File: config.mk
export PLATFORM = asap7
export DESIGN_NAME = pc_fetch_unit
export DESIGN_NICKNAME = d
export VERILOG_FILES = /design/src/rtl/pc_fetch_unit.sv
export SDC_FILE = /design/constraint.sdc
export NUM_CORES = 1
export LEC_CHECK = 0
export BUFFER_PORTS_ARGS = -buffer_cell BUFx2_ASAP7_75t_R
export CORE_ASPECT_RATIO = 0.8
export CORE_MARGIN = 1
export CORE_UTILIZATION = 53
export CORNER = TC
export CTS_CLUSTER_DIAMETER = 15
export DETAILED_ROUTE_END_ITERATION = 16
export PLACE_DENSITY = 0.83
export SYNTH_ARGS = -nofsm -noshare
export SYNTH_HDL_FRONTEND = slang
export SYNTH_SLANG_ARGS = --single-unit
File: constraint.sdc
# times in ps, capacitances in fF
create_clock -name clk -period 510 [get_ports clk]
set_input_delay 102 -clock clk [delete_from_list [all_inputs] [get_ports clk]]
set_output_delay 102 -clock clk [all_outputs]
set_load 1 [all_outputs]
File: src/rtl/pc_fetch_unit.sv
// ----------------------------------------------------------------------------
// pc_fetch_unit
//   Program-counter unit for the RISC-V fetch stage. It holds the fetch PC and
//   picks the next one by priority: trap, redirect, sequential advance, hold.
//   It drives a valid/ready request to instruction memory and pulses flush to
//   the IF/ID register on every redirect. A misaligned redirect target is
//   turned into a trap, and the offending address is captured.
//
// Ports
//   clk            in   rising-edge clock
//   rst            in   asynchronous active-low reset
//   fetch_en       in   enable fetching (IDLE <-> RUN)
//   stall          in   hazard stall, holds the PC
//   br_taken       in   redirect request from EX
//   br_target      in   redirect target
//   trap           in   exception/interrupt redirect
//   imem_ready     in   imem accepts the current request
//   pc             out  current fetch address (registered)
//   pc_plus4       out  pc + INC (combinational)
//   pc_valid       out  fetch request valid (registered)
//   flush          out  one-cycle pulse after any redirect
//   misalign_err   out  one-cycle pulse after a misaligned br_target
//   misalign_addr  out  last offending target
// ----------------------------------------------------------------------------
module pc_fetch_unit #(
  parameter int                XLEN         = 32,
  parameter logic [XLEN-1:0]   RESET_VECTOR = 32'h0000_0000,
  parameter logic [XLEN-1:0]   TRAP_VECTOR  = 32'h0000_0100,
  parameter int                INC          = 4,
  parameter int                ALIGN_BITS   = 2
) (
  input  logic            clk,
  input  logic            rst,
  input  logic            fetch_en,
  input  logic            stall,
  input  logic            br_taken,
  input  logic [XLEN-1:0] br_target,
  input  logic            trap,
  input  logic            imem_ready,
  output logic [XLEN-1:0] pc,
  output logic [XLEN-1:0] pc_plus4,
  output logic            pc_valid,
  output logic            flush,
  output logic            misalign_err,
  output logic [XLEN-1:0] misalign_addr
);

  typedef enum logic {IDLE = 1'b0, RUN = 1'b1} state_e;

  // Low target bits that must be zero for a legal redirect.
  localparam logic [XLEN-1:0] ALIGN_MASK = (XLEN'(1) << ALIGN_BITS) - XLEN'(1);

  state_e          state_q, state_d;
  logic [XLEN-1:0] pc_q, pc_d;
  logic            flush_q, flush_d;
  logic            misalign_err_q, misalign_err_d;
  logic [XLEN-1:0] misalign_addr_q, misalign_addr_d;

  logic            tgt_misaligned;

  assign tgt_misaligned = (br_target & ALIGN_MASK) != '0;

  always_ff @(posedge clk or negedge rst) begin
    if (!rst) begin
      state_q         <= IDLE;
      pc_q            <= RESET_VECTOR;
      flush_q         <= 1'b0;
      misalign_err_q  <= 1'b0;
      misalign_addr_q <= '0;
    end else begin
      state_q         <= state_d;
      pc_q            <= pc_d;
      flush_q         <= flush_d;
      misalign_err_q  <= misalign_err_d;
      misalign_addr_q <= misalign_addr_d;
    end
  end

  always_comb begin
    state_d         = state_q;
    pc_d            = pc_q;
    flush_d         = 1'b0;
    misalign_err_d  = 1'b0;
    misalign_addr_d = misalign_addr_q;

    // Entering RUN does not touch the PC, so the first request after
    // enable is whatever the PC already holds.
    unique case (state_q)
      IDLE:    if (fetch_en)  state_d = RUN;
      RUN:     if (!fetch_en) state_d = IDLE;
      default: state_d = IDLE;
    endcase

    // Redirects override stall and imem_ready and abandon any pending
    // request; only a transferred request (RUN & ready & !stall) advances.
    if (trap) begin
      pc_d    = TRAP_VECTOR;
      flush_d = 1'b1;
    end else if (br_taken && !tgt_misaligned) begin
      pc_d    = br_target;
      flush_d = 1'b1;
    end else if (br_taken) begin
      pc_d            = TRAP_VECTOR;
      flush_d         = 1'b1;
      misalign_err_d  = 1'b1;
      misalign_addr_d = br_target;
    end else if (state_q == RUN && imem_ready && !stall) begin
      pc_d = pc_q + XLEN'(INC);
    end
  end

  assign pc            = pc_q;
  assign pc_plus4      = pc_q + XLEN'(INC);
  assign pc_valid      = (state_q == RUN);
  assign flush         = flush_q;
  assign misalign_err  = misalign_err_q;
  assign misalign_addr = misalign_addr_q;

endmodule

# Word level (Yosys, flattened, before mapping)
# Cells that the tools add are included.
word_totals:
  ff_bits: 67
  latchBits: 0
  mem_bits_rw: 0
  rom_bits: 0
  inputBits: 39
  out_inout_bits: 99
  mem_count: 0
classes:
  addsub: 1
  mul: 0
  n_div: 0
  n_lt_le_gt_ge: 0
  n_eq_ne: 0
  shift: 0
  n_mux: 10
  bitwise: 2
  reduce_logical: 8
op_table:
  columns: ["cell", "count"]
  rows:
  - ["32-bit two-way mux", 4]
  - ["32-bit by 3-bit adder with 32-bit output, second input constant", 1]
  - ["32-bit nonzero test", 1]
  - ["1-bit two-way mux", 6]
  - ["4-bit nonzero test", 1]
  - ["1-bit logical AND", 3]
  - ["3-bit AND reduction", 1]
  - ["1-bit zero test", 2]
  - ["1-bit inverter", 2]

# Depth between registers and ports, before layout
# Gate-level depths: netlist of run 1.
logic_depth:
  ltp_word: 6
  ltp_mapped: 7
  ltp_nobuf: 6

# Worst setup path after synthesis of run 1
# No wires, ideal clock.
synth_timing:
  path_type: "register -> output"
  startpoint: "register pc_q[2], in the netlist pc[2]"
  endpoint: "output pc_plus4[31]"
  arrival_time_ps: 304.6
  t_required_ps: 408.0
  path_slack_ps: 103.4
  stages_incl_launch_ff: 7
  n_path_buf: 2
  cell_sequence: "DFFASRHQNx1 -> OR5x1 -> OR4x1 -> BUFx3 -> BUFx6f -> OR3x1 -> XNOR2x2"
synth_via:
  elab_chain_cells: 1
synth_lines:
  columns: ["element", "line", "rtl"]
  rows:
  - ["start, declared", "54", "logic [XLEN-1:0] pc_q, pc_d;"]
  - ["start signal, assigned", "72", "pc_q <= pc_d;"]
  - ["32-bit by 3-bit adder with 32-bit output", "113", "assign pc_plus4 = pc_q + XLEN'(INC);"]
  - ["end, declared", "41", "output logic [XLEN-1:0] pc_plus4,"]
# No other way between the ends.

# Final worst setup path of run 1
layout_timing:
  startpoint: "register pc_q[4], in the netlist pc[4]"
  endpoint: "output pc_plus4[30]"
# Same word-level chain as after synthesis.

==> flow_metrics.py, run 1 <==
metrics = {
    "clock_network": {
        "numCtsBuffers": 9,
        "cts_tree": "built",
        "htree_levels": 3,
        "cts_max_path_buffers": 2,
        "clock_latency_ps": 63,
        "ctsHoldBuffers": 0,
        "clk_pin_slew_ps": 23,
        "root_buffer": "BUFx4",
        "clock-sinks": 65,
    },
    "finish": {
        "drive_gt1_share_pct": 41.1,
        "synthToLayoutAreaGrowth_pct": 28.4,
        "final_cells": 676,
        "diodes": 0,
        "fin_util_pct": 70.0,
        "final_net_count": 644,
        "design_area_sq_um": 70.7,
    },
    "worst_setup_path": {
        "slowest_delay_ps": 72,
        "arrival_ps": 396,
        "crit_slowest_cell": "DFFASRHQNx1",
        "reg2regPathDepth": 6,
        "cpLargestDelayFamily": "simple AND/OR/NAND/NOR gates",
        "path_cells": "OR5x1 > OR4x1 > BUFx3 > OR4x1 > XNOR2x2 > BUFx2",
        "crit_type": "reg2out",
        "worstPathMaxFanout": 19,
        "endpoint_kind": "output pin",
        "path_buf_inv": 2,
        "reg2reg_from": "pc[4]",
        "r2r_end": "pc[21]",
        "start_kind": "register",
        "crit_path_frequent_cell": "OR4x1",
        "crit_required_ps": 408,
        "reg2reg_slack_ps": 163,
    },
    "hold_path": {
        "hold_class": "in2reg",
        "min_path_cells": 1,
        "holdPathEnd": "pc_valid",
        "hp-start": "fetch_en",
    },
    "logic_synthesis": {
        "yosys_warnings": 1,
        "synth_comb_area_leader": "compound AO/OA/AOI/OAI gates",
        "synthCells": 408,
        "synth_area_sq_um": 55.1,
        "yosys.area_share.simple_pct": 18.4,
        "netlist-cell-type-count": 34,
        "synthXorXnorAreaFrac_pct": 4.69,
        "avgSynthCellArea_sq_um": 0.135,
        "ys_seq_area_share_pct": 44.7,
        "synth_compound_area_share_pct": 22.6,
        "synth-seq-cells": 65,
        "yosys.area_share.adder_pct": 0,
    },
    "placement": {
        "place_area_sq_um": 68.2,
        "dp.cells": 655,
        "place.gp.congestion": 0.584,
        "hpwl_microns": 1070,
        "io_buffers": 133,
        "dp_slack_ps": 66.3,
    },
    "detailed_routing": {
        "dr.pass1.iters": 4,
        "drtAntennaViolNets": 0,
        "drt_iter0_markers": 143,
        "wire_per_inst_microns": 2.07,
        "drc": 0,
        "finalWirelength_microns": 1400,
        "vias": 4729,
        "routed_via_density": 7.00,
    },
    "timing": {
        "fin_ws_ps": 12.1,
        "finalMaxSlewViolations": 0,
        "max_slew.worst_pin.slew_ps": 245,
        "hold_viol": 0,
        "min_period_over_period_pct": 97.6,
        "min_period_ps": 498,
        "finalSetupTns_ps": 0,
        "skew_ps": 3.90,
        "setup_viol": 0,
        "rsz0062_at_grt": "no",
        "slew_headroom_pct": 23.6,
        "fmax_mhz": 2010,
    },
    "run_status": {
        "outcome": "complete, no violations",
    },
    "pwr": {
        "power_density_nw_per_um2": 4710,
        "ir_drop_mv": 1.55,
        "p_leak_nw": 54.9,
    },
    "floorplanning": {
        "fp-row-count": 33,
        "start_util_pct": 54.5,
        "ioPinCount": 138,
        "dieHeight_microns": 11.1,
        "dieArea_sq_um": 149,
        "fp.coreArea_sq_um": 101,
        "fp.dieW_microns": 13.4,
    },
    "global_routing": {
        "track_usage_pct": 11.5,
        "grt_pass1_wl_microns": 2150,
        "grt_max_degree": 53,
        "grt_overflow": 0,
        "grt_pass1_vias": 4368,
    },
    "job": {
        "maxCapViolations": 0,
    },
}
[synthesized netlist by cell type, drive strengths merged]
library cell	n	share of area [%]
AND2	41	6.5
AND3	4	0.64
AND4	1	0.19
AO21	51	8.1
AO211	1	0.42
AO221	6	1.6
AO31	1	0.42
AO32	18	3.8
AOI21	1	0.21
AOI22	5	1.3
BUF	24	3.3
DFFASRHQN	65	45
INV	76	6.0
NAND2	5	0.79
NAND3	1	0.29
NOR2	9	1.4
NOR3	2	0.58
OA21	17	3.2
OA211	4	0.85
OA22	1	0.26
OA222	1	0.32
OAI21	10	2.1
OR2	10	1.6
OR3	15	2.4
OR4	16	3.0
OR5	5	1.1
TIEHI	1	0.079
TIELO	1	0.079
XNOR2	15	4.4
XOR2	1	0.29
[metrics by stage]
| step | power, W | hold slack (ps) |
|---|---|---|
| floorplan | 0.000184 | 57.9 |
| global placement | 0.000217 | 59.9 |
| detailed placement | 0.000219 | 61.9 |
| CTS | 0.000334 | 36.8 |
| global route | 0.000344 | 34.1 |
| finish | 0.000333 | 37.7 |
[worst max-delay path by stage]
| stage | cells after the start | to | from | slack, ps |
|---|---|---|---|---|
| after floorplan | 6 | pc_plus4[31] | pc[2] | 103 |
| after CTS | 6 | pc_plus4[30] | pc[5] | 2 |
| after detailed placement | 6 | pc_plus4[30] | pc[2] | 66 |
| after global placement | 6 | pc_plus4[30] | pc[2] | 71 |
| final | 6 | pc_plus4[30] | pc[4] | 12 |
| after global routing | 6 | pc_plus4[20] | pc[6] | 0.6 |
[cells in the final DEF, fill, tap and decap left out, types with 2 or more instances in the layout]
cell type	count
BUFx2	133
INVx1	76
DFFASRHQNx1	65
TIEHIx1	65
AO21x1	50
AND2x2	41
AO32x1	18
OA21x2	17
OR4x1	16
OR3x1	15
XNOR2x2	14
OR2x2	10
OAI21x1	10
BUFx3	10
NOR2x1	9
BUFx4	9
AO221x1	6
OR5x1	5
NAND2x1	5
AOI22x1	5
AND3x1	4
OA211x2	4
TIELOx1	4
NOR3x1	2
BUFx8	2
[area by class of cell]
| class | instances | area [sq um] |
|---|---|---|
| Clock buffer | 12 | 1.47 |
| Multi-Input combinational cell | 241 | 25.2 |
| Inverter | 76 | 3.32 |
| Sequential cell | 65 | 24.6 |
| Fill cell | 549 | 30.3 |
| Clock inverter | 4 | 0.598 |
| Tap cell | 66 | 1.92 |
| Timing Repair Buffer | 143 | 10.6 |
| Tie cell | 69 | 3.02 |
[where the power goes]
| group | leakage (nW) | internal (W) | total, W | switching (W) |
|---|---|---|---|---|
| Clock | 2.33 | 0.0000573 | 0.000117 | 0.0000595 |
| Combinational | 42.1 | 0.0000405 | 0.0000830 | 0.0000424 |
| Sequential | 10.5 | 0.000126 | 0.000133 | 0.00000717 |
| Total | 54.9 | 0.000224 | 0.000333 | 0.000109 |
[state kept, by name (all words and copies together) (netlist names)]
signal         flops
misalign_err       1
pc_valid           1
pc                30
misalign_addr     32
flush              1
[worst register-to-register path: cells and delay by family, from the launching register on]
family / cells / stage delay [ps]
AND/OR/NAND/NOR: 3 / 167
flip-flops: 1 / 72
AO/OA/AOI/OAI: 2 / 63
buffers and inverters: 1 / 40
[cell families (layout without fill, tap and decap cells)]
logic type                Yosys count  count (layout)
AOI/OAI and AO/OA                 116             116
xor gates and xnor gates           16              16
buffers and inverters             100             235
DFF                                65              65
other                               2              69
and+or+nand+nor                   109             109
[layer usage]
layer	wire, microns	vias to the layer above	global-route usage (%)
M7	0	-	0
M6	0	0	0
M5	78	0	4.04
M4	218	102	4.02
M3	633	468	21.4
M2	472	2460	27.3
M1	-	1699	-
[what timing repair did]
action,CTS,global route
cloned,0,0
pin swaps,0,2
resized for setup,0,0
endpoints found under the setup margin,3,7
setup buffers,2,3
No activity file was read; power rests on OpenSTA's default activity.
==> run 2, diff against run 1 <==
- RECOVER_POWER: default -> 50
==> run 2 against run 1 <==
Fmax is essentially flat; core utilization is essentially flat; sequential power is essentially flat; clock skew is essentially flat; largest power group unchanged; flip-flop and latch count is the same; non-clock buffer count is the same; combinational power is essentially flat; clock-buffer cell count is the same; total power is essentially flat; cell area is essentially flat; routed wire length is the same.
==> flow_metrics.py, run 2 (synthesis gave the netlist of run 1 again) <==
metrics = {
    "floorplanning": {
        "fp.dieW_microns": 13.4,
        "dieArea_sq_um": 149,
        "ioPinCount": 138,
        "dieHeight_microns": 11.1,
        "fp-row-count": 33,
        "fp.coreArea_sq_um": 101,
        "start_util_pct": 54.5,
    },
    "timing": {
        "fmax_mhz": 2010,
        "slew_headroom_pct": 23.7,
        "skew_ps": 3.87,
        "finalSetupTns_ps": 0,
        "min_period_over_period_pct": 97.6,
        "hold_viol": 0,
        "setup_viol": 0,
        "finalMaxSlewViolations": 0,
        "rsz0062_at_grt": "no",
        "min_period_ps": 498,
        "max_slew.worst_pin.slew_ps": 244,
    },
    "clock_network": {
        "clock-sinks": 65,
        "ctsHoldBuffers": 0,
        "cts_resized": 0,
        "clk_pin_slew_ps": 23,
        "htree_levels": 3,
        "root_buffer": "BUFx4",
        "numCtsBuffers": 9,
        "clock_latency_ps": 63,
        "cts_max_path_buffers": 2,
        "cts_tree": "built",
    },
    "global_routing": {
        "grt_overflow": 0,
        "grt_max_degree": 53,
        "grt_pass1_vias": 4368,
        "track_usage_pct": 11.5,
        "grt_pass1_wl_microns": 2150,
    },
    "placement": {
        "hpwl_microns": 1070,
        "dp.cells": 655,
        "place_area_sq_um": 68.2,
        "place.gp.congestion": 0.584,
        "io_buffers": 133,
    },
    "finish": {
        "design_area_sq_um": 70.7,
        "diodes": 0,
        "synthToLayoutAreaGrowth_pct": 28.4,
        "fillers": 551,
        "largest_reg_flops": 32,
        "final_net_count": 644,
        "drive_gt1_share_pct": 41.1,
        "layout_commonest_cell": "BUFx2",
        "fin_util_pct": 70.0,
        "final_cells": 676,
        "final_cell_mix": "BUFx2 (135), INVx1 (76), DFFASRHQNx1 (65), TIEHIx1 (65), AO21x1 (50)",
    },
    "hold_path": {
        "hold_class": "in2reg",
    },
    "worst_setup_path": {
        "worstPathMaxFanout": 19,
        "arrival_ps": 396,
        "crit_type": "reg2out",
        "start_kind": "register",
        "endpoint_kind": "output pin",
        "crit_required_ps": 408,
    },
    "detailed_routing": {
        "finalWirelength_microns": 1400,
        "wire_per_inst_microns": 2.07,
        "drc": 0,
        "drt_iter0_markers": 140,
        "vias": 4737,
        "drtAntennaViolNets": 0,
        "dr.pass1.iters": 4,
        "routed_via_density": 7.01,
    },
    "pwr": {
        "power_switching_share_pct": 32.8,
        "pwr-share-seq_pct": 40.0,
        "p_leak_nw": 54.8,
        "internal_power_w": 0.000224,
        "power_density_nw_per_um2": 4710,
        "p_comb_share_pct": 24.9,
        "ir_drop_mv": 1.55,
        "p_total_w": 0.000333,
        "power.net_switching_w": 0.000109,
        "clkPwrFrac_pct": 35.1,
    },
    "job": {
        "maxCapViolations": 0,
    },
    "run_status": {
        "outcome": "complete, no violations",
    },
}
run 2: power by group through the flow:
stage,sequential (W),clock [W],combinational [W]
2_1_floorplan,0.000136,0,0.0000484
3_3_place_gp,0.000136,0,0.0000810
3_5_place_dp,0.000137,0,0.0000816
4_1_cts,0.000133,0.000118,0.0000834
5_1_grt,0.000134,0.000122,0.0000877
6_report,0.000133,0.000117,0.0000829
run 2: critical path: stages, from the launching register on:
cell and delay [ps]:
DFFASRHQNx1 72, OR5x1 61, OR4x1 46, BUFx3 40, OR4x1 56, XNOR2x2 35
BUFx2 18
run 2: metrics by stage:
step	hold slack [ps]	worst slack (ps)
after floorplan	57.9	103
after detailed placement	61.9	66.3
after CTS	36.8	1.51
after global routing	34.1	0.588
after global placement	59.9	71.2
final	37.6	12.0
run 2: what timing repair did:
item	4_1_cts	5_1_grt
setup buffers	2	3
setup endpoints to repair	3	7
pin swaps	0	2
run 2: cell type report:
cell class,count,area [sq um],area share (%)
clock inverter,4,0.598,0.846
tap,66,1.92,2.72
tie,69,3.02,4.27
timing repair buffer,143,10.5,14.9
clock buffer,12,1.47,2.08
sequential,65,24.6,34.9
multi-input combinational,241,25.2,35.6
inverter,76,3.32,4.70
run 2: metal layers:
layer | wire, microns | global-route usage, % | part of all wire (%)
M5 | 78 | 4.04 | 5.6
M3 | 631 | 21.4 | 45
M7 | 0 | 0 | 0
M2 | 472 | 27.3 | 34
M6 | 0 | 0 | 0
M4 | 219 | 4.02 | 16
run 2: worst paths after layout:
path / from / endpoint / slack, ps / cells after the start
max in group asynchronous: rst / misalign_addr[24] / 295 / 2
worst min register to register: pc[31] / pc[31] / 61 / 1
worst min-delay path: fetch_en / pc_valid / 38 / 1
worst max-delay path: pc[4] / pc_plus4[30] / 12 / 6
min in group asynchronous: rst / pc[14] / 84 / 1
worst max register to register: pc[4] / pc[21] / 163 / 6
==> run 3, diff against run 2 <==
- CTS_BUF_LIST: default -> BUFx4_ASAP7_75t_R BUFx8_ASAP7_75t_R BUFx16f_ASAP7_75t_R
- GPL_ROUTABILITY_DRIVEN: default -> 0
- TNS_END_PERCENT: default -> 50
==> run 3 against run 2 <==
Die area did not move; clock skew grew 0.73 ps; worst setup slack improved by 0.38 ps; critical path depth unchanged; flip-flop and latch count unchanged; first-iteration DRC count down 9.3%; sequential share of layout area grew 0.072 points; via count is 0.27% lower; largest cell class unchanged; largest power group unchanged; highest routed layer unchanged.
==> flow_metrics.py, run 3 (synthesis gave the netlist of run 1 again) <==
metrics = {
    "run_status": {
        "outcome": "complete, no violations",
    },
    "pwr": {
        "pwr-share-seq_pct": 40.8,
        "power_switching_share_pct": 33.7,
        "power_density_nw_per_um2": 4620,
        "clkPwrFrac_pct": 33.7,
        "internal_power_w": 0.000216,
        "p_leak_nw": 54.6,
        "p_comb_share_pct": 25.5,
        "p_total_w": 0.000326,
        "ir_drop_mv": 1.41,
        "power.net_switching_w": 0.000110,
    },
    "floorplanning": {
        "dieArea_sq_um": 149,
        "dieHeight_microns": 11.1,
        "fp.dieW_microns": 13.4,
        "fp.coreArea_sq_um": 101,
        "start_util_pct": 54.5,
        "fp-row-count": 33,
        "ioPinCount": 138,
    },
    "timing": {
        "skew_ps": 4.60,
        "hold_viol": 0,
        "setup_viol": 0,
        "min_period_ps": 498,
        "rsz0062_at_grt": "no",
        "finalSetupTns_ps": 0,
        "worst_hold_slack_ps": 37.7,
        "fin_ws_ps": 12.4,
        "slew_headroom_pct": 23.8,
        "finalMaxSlewViolations": 0,
        "fmax_mhz": 2010,
        "min_period_over_period_pct": 97.6,
        "max_slew.worst_pin.slew_ps": 244,
    },
    "placement": {
        "place_area_sq_um": 68.2,
        "hpwl_microns": 1070,
        "dp_slack_ps": 66.3,
        "io_buffers": 133,
    },
    "worst_setup_path": {
        "crit_path_frequent_cell": "OR4x1",
        "crit_type": "reg2out",
        "slowest_delay_ps": 72,
        "crit_required_ps": 408,
        "path_cells": "OR5x1 > OR4x1 > BUFx3 > OR4x1 > XNOR2x2 > BUFx2",
        "crit_slowest_cell": "DFFASRHQNx1",
        "arrival_ps": 396,
        "cpLargestDelayFamily": "simple AND/OR/NAND/NOR gates",
        "endpoint_kind": "output pin",
        "start_kind": "register",
        "worstPathMaxFanout": 19,
        "path_buf_inv": 2,
    },
    "detailed_routing": {
        "vias": 4724,
        "drtAntennaViolNets": 0,
        "wl_m3_microns": 630,
        "dr.pass1.iters": 4,
        "drt_iter0_markers": 127,
        "finalWirelength_microns": 1410,
        "routed_via_density": 6.99,
        "drc": 0,
        "wl_m2_microns": 470,
        "route.m4.wl_microns": 224,
        "wire_per_inst_microns": 2.08,
    },
    "global_routing": {
        "grt_max_degree": 53,
        "grt_pass1_vias": 4367,
        "grt_pass1_wl_microns": 2160,
        "grt_overflow": 0,
        "track_usage_pct": 11.5,
    },
    "finish": {
        "layout_commonest_cell": "BUFx2",
        "seqCellArea_sq_um": 24.6,
        "final_net_count": 644,
        "final_cell_mix": "BUFx2 (135), INVx1 (76), DFFASRHQNx1 (65), TIEHIx1 (65), AO21x1 (50)",
        "multi_input_area_sq_um": 25.2,
        "fillers": 549,
        "largest_reg_flops": 32,
        "diodes": 0,
        "design_area_sq_um": 70.6,
        "synthToLayoutAreaGrowth_pct": 28.1,
        "drive_gt1_share_pct": 41.1,
    },
    "clock_network": {
        "numCtsBuffers": 9,
        "cts_max_path_buffers": 2,
        "root_buffer": "BUFx4",
        "clk_pin_slew_ps": 23,
        "htree_levels": 3,
        "cts_tree": "built",
        "ctsHoldBuffers": 0,
        "clock_latency_ps": 64,
        "clock-sinks": 65,
    },
    "job": {
        "maxCapViolations": 0,
    },
    "hold_path": {
        "hold_class": "in2reg",
    },
}
[run 3: final timing paths]
path	startpoint	end	slack (ps)	cells past startpoint
worst max-delay path	pc[4]	pc_plus4[20]	12	6
worst min-delay path	fetch_en	pc_valid	38	1
worst max register to register	pc[4]	pc[21]	163	6
worst min register to register	pc[31]	pc[31]	61	1
max in group asynchronous	rst	misalign_addr[30]	295	2
min in group asynchronous	rst	misalign_addr[14]	83	1
[run 3: layout make-up]
type	instances	share of cell area, %
Clock buffer	11	1.80
Clock inverter	5	0.930
Sequential cell	65	34.9
Tap cell	66	2.73
Tie cell	69	4.28
Multi-Input combinational cell	241	35.7
Inverter	76	4.71
Timing Repair Buffer	143	14.9
[run 3: metal layers]
metal  vias up  global-route usage [%]  share of wire (%)
M4         104                    4.02                 16
M2        2448                    27.4                 33
M7           -                       0                  0
M6           0                       0                  0
M3         473                    21.5                 45
M5           0                    4.13                5.6
M1        1699                       -                  -
[run 3: repair_timing]
action | in CTS | in global routing
endpoints found under the setup margin | 3 | 7
gates resized for setup | 0 | 0
pin swaps | 0 | 2
setup buffers | 2 | 3
[run 3: stage by stage]
stage | utilization [%] | std cells
6_report | 69.8 | 676
5_1_grt | 69.8 | 676
4_1_cts | 69.6 | 673
3_5_place_dp | 67.5 | 655
3_3_place_gp | 67.5 | 655
2_1_floorplan | - | 475
[run 3: power groups by stage]
| stage | Sequential [W] | Clock, W | Combinational (W) |
|---|---|---|---|
| floorplan | 0.000136 | 0 | 0.0000484 |
| global placement | 0.000136 | 0 | 0.0000810 |
| detailed placement | 0.000137 | 0 | 0.0000816 |
| CTS | 0.000133 | 0.000110 | 0.0000834 |
| global route | 0.000134 | 0.000115 | 0.0000878 |
| finish | 0.000133 | 0.000110 | 0.0000829 |
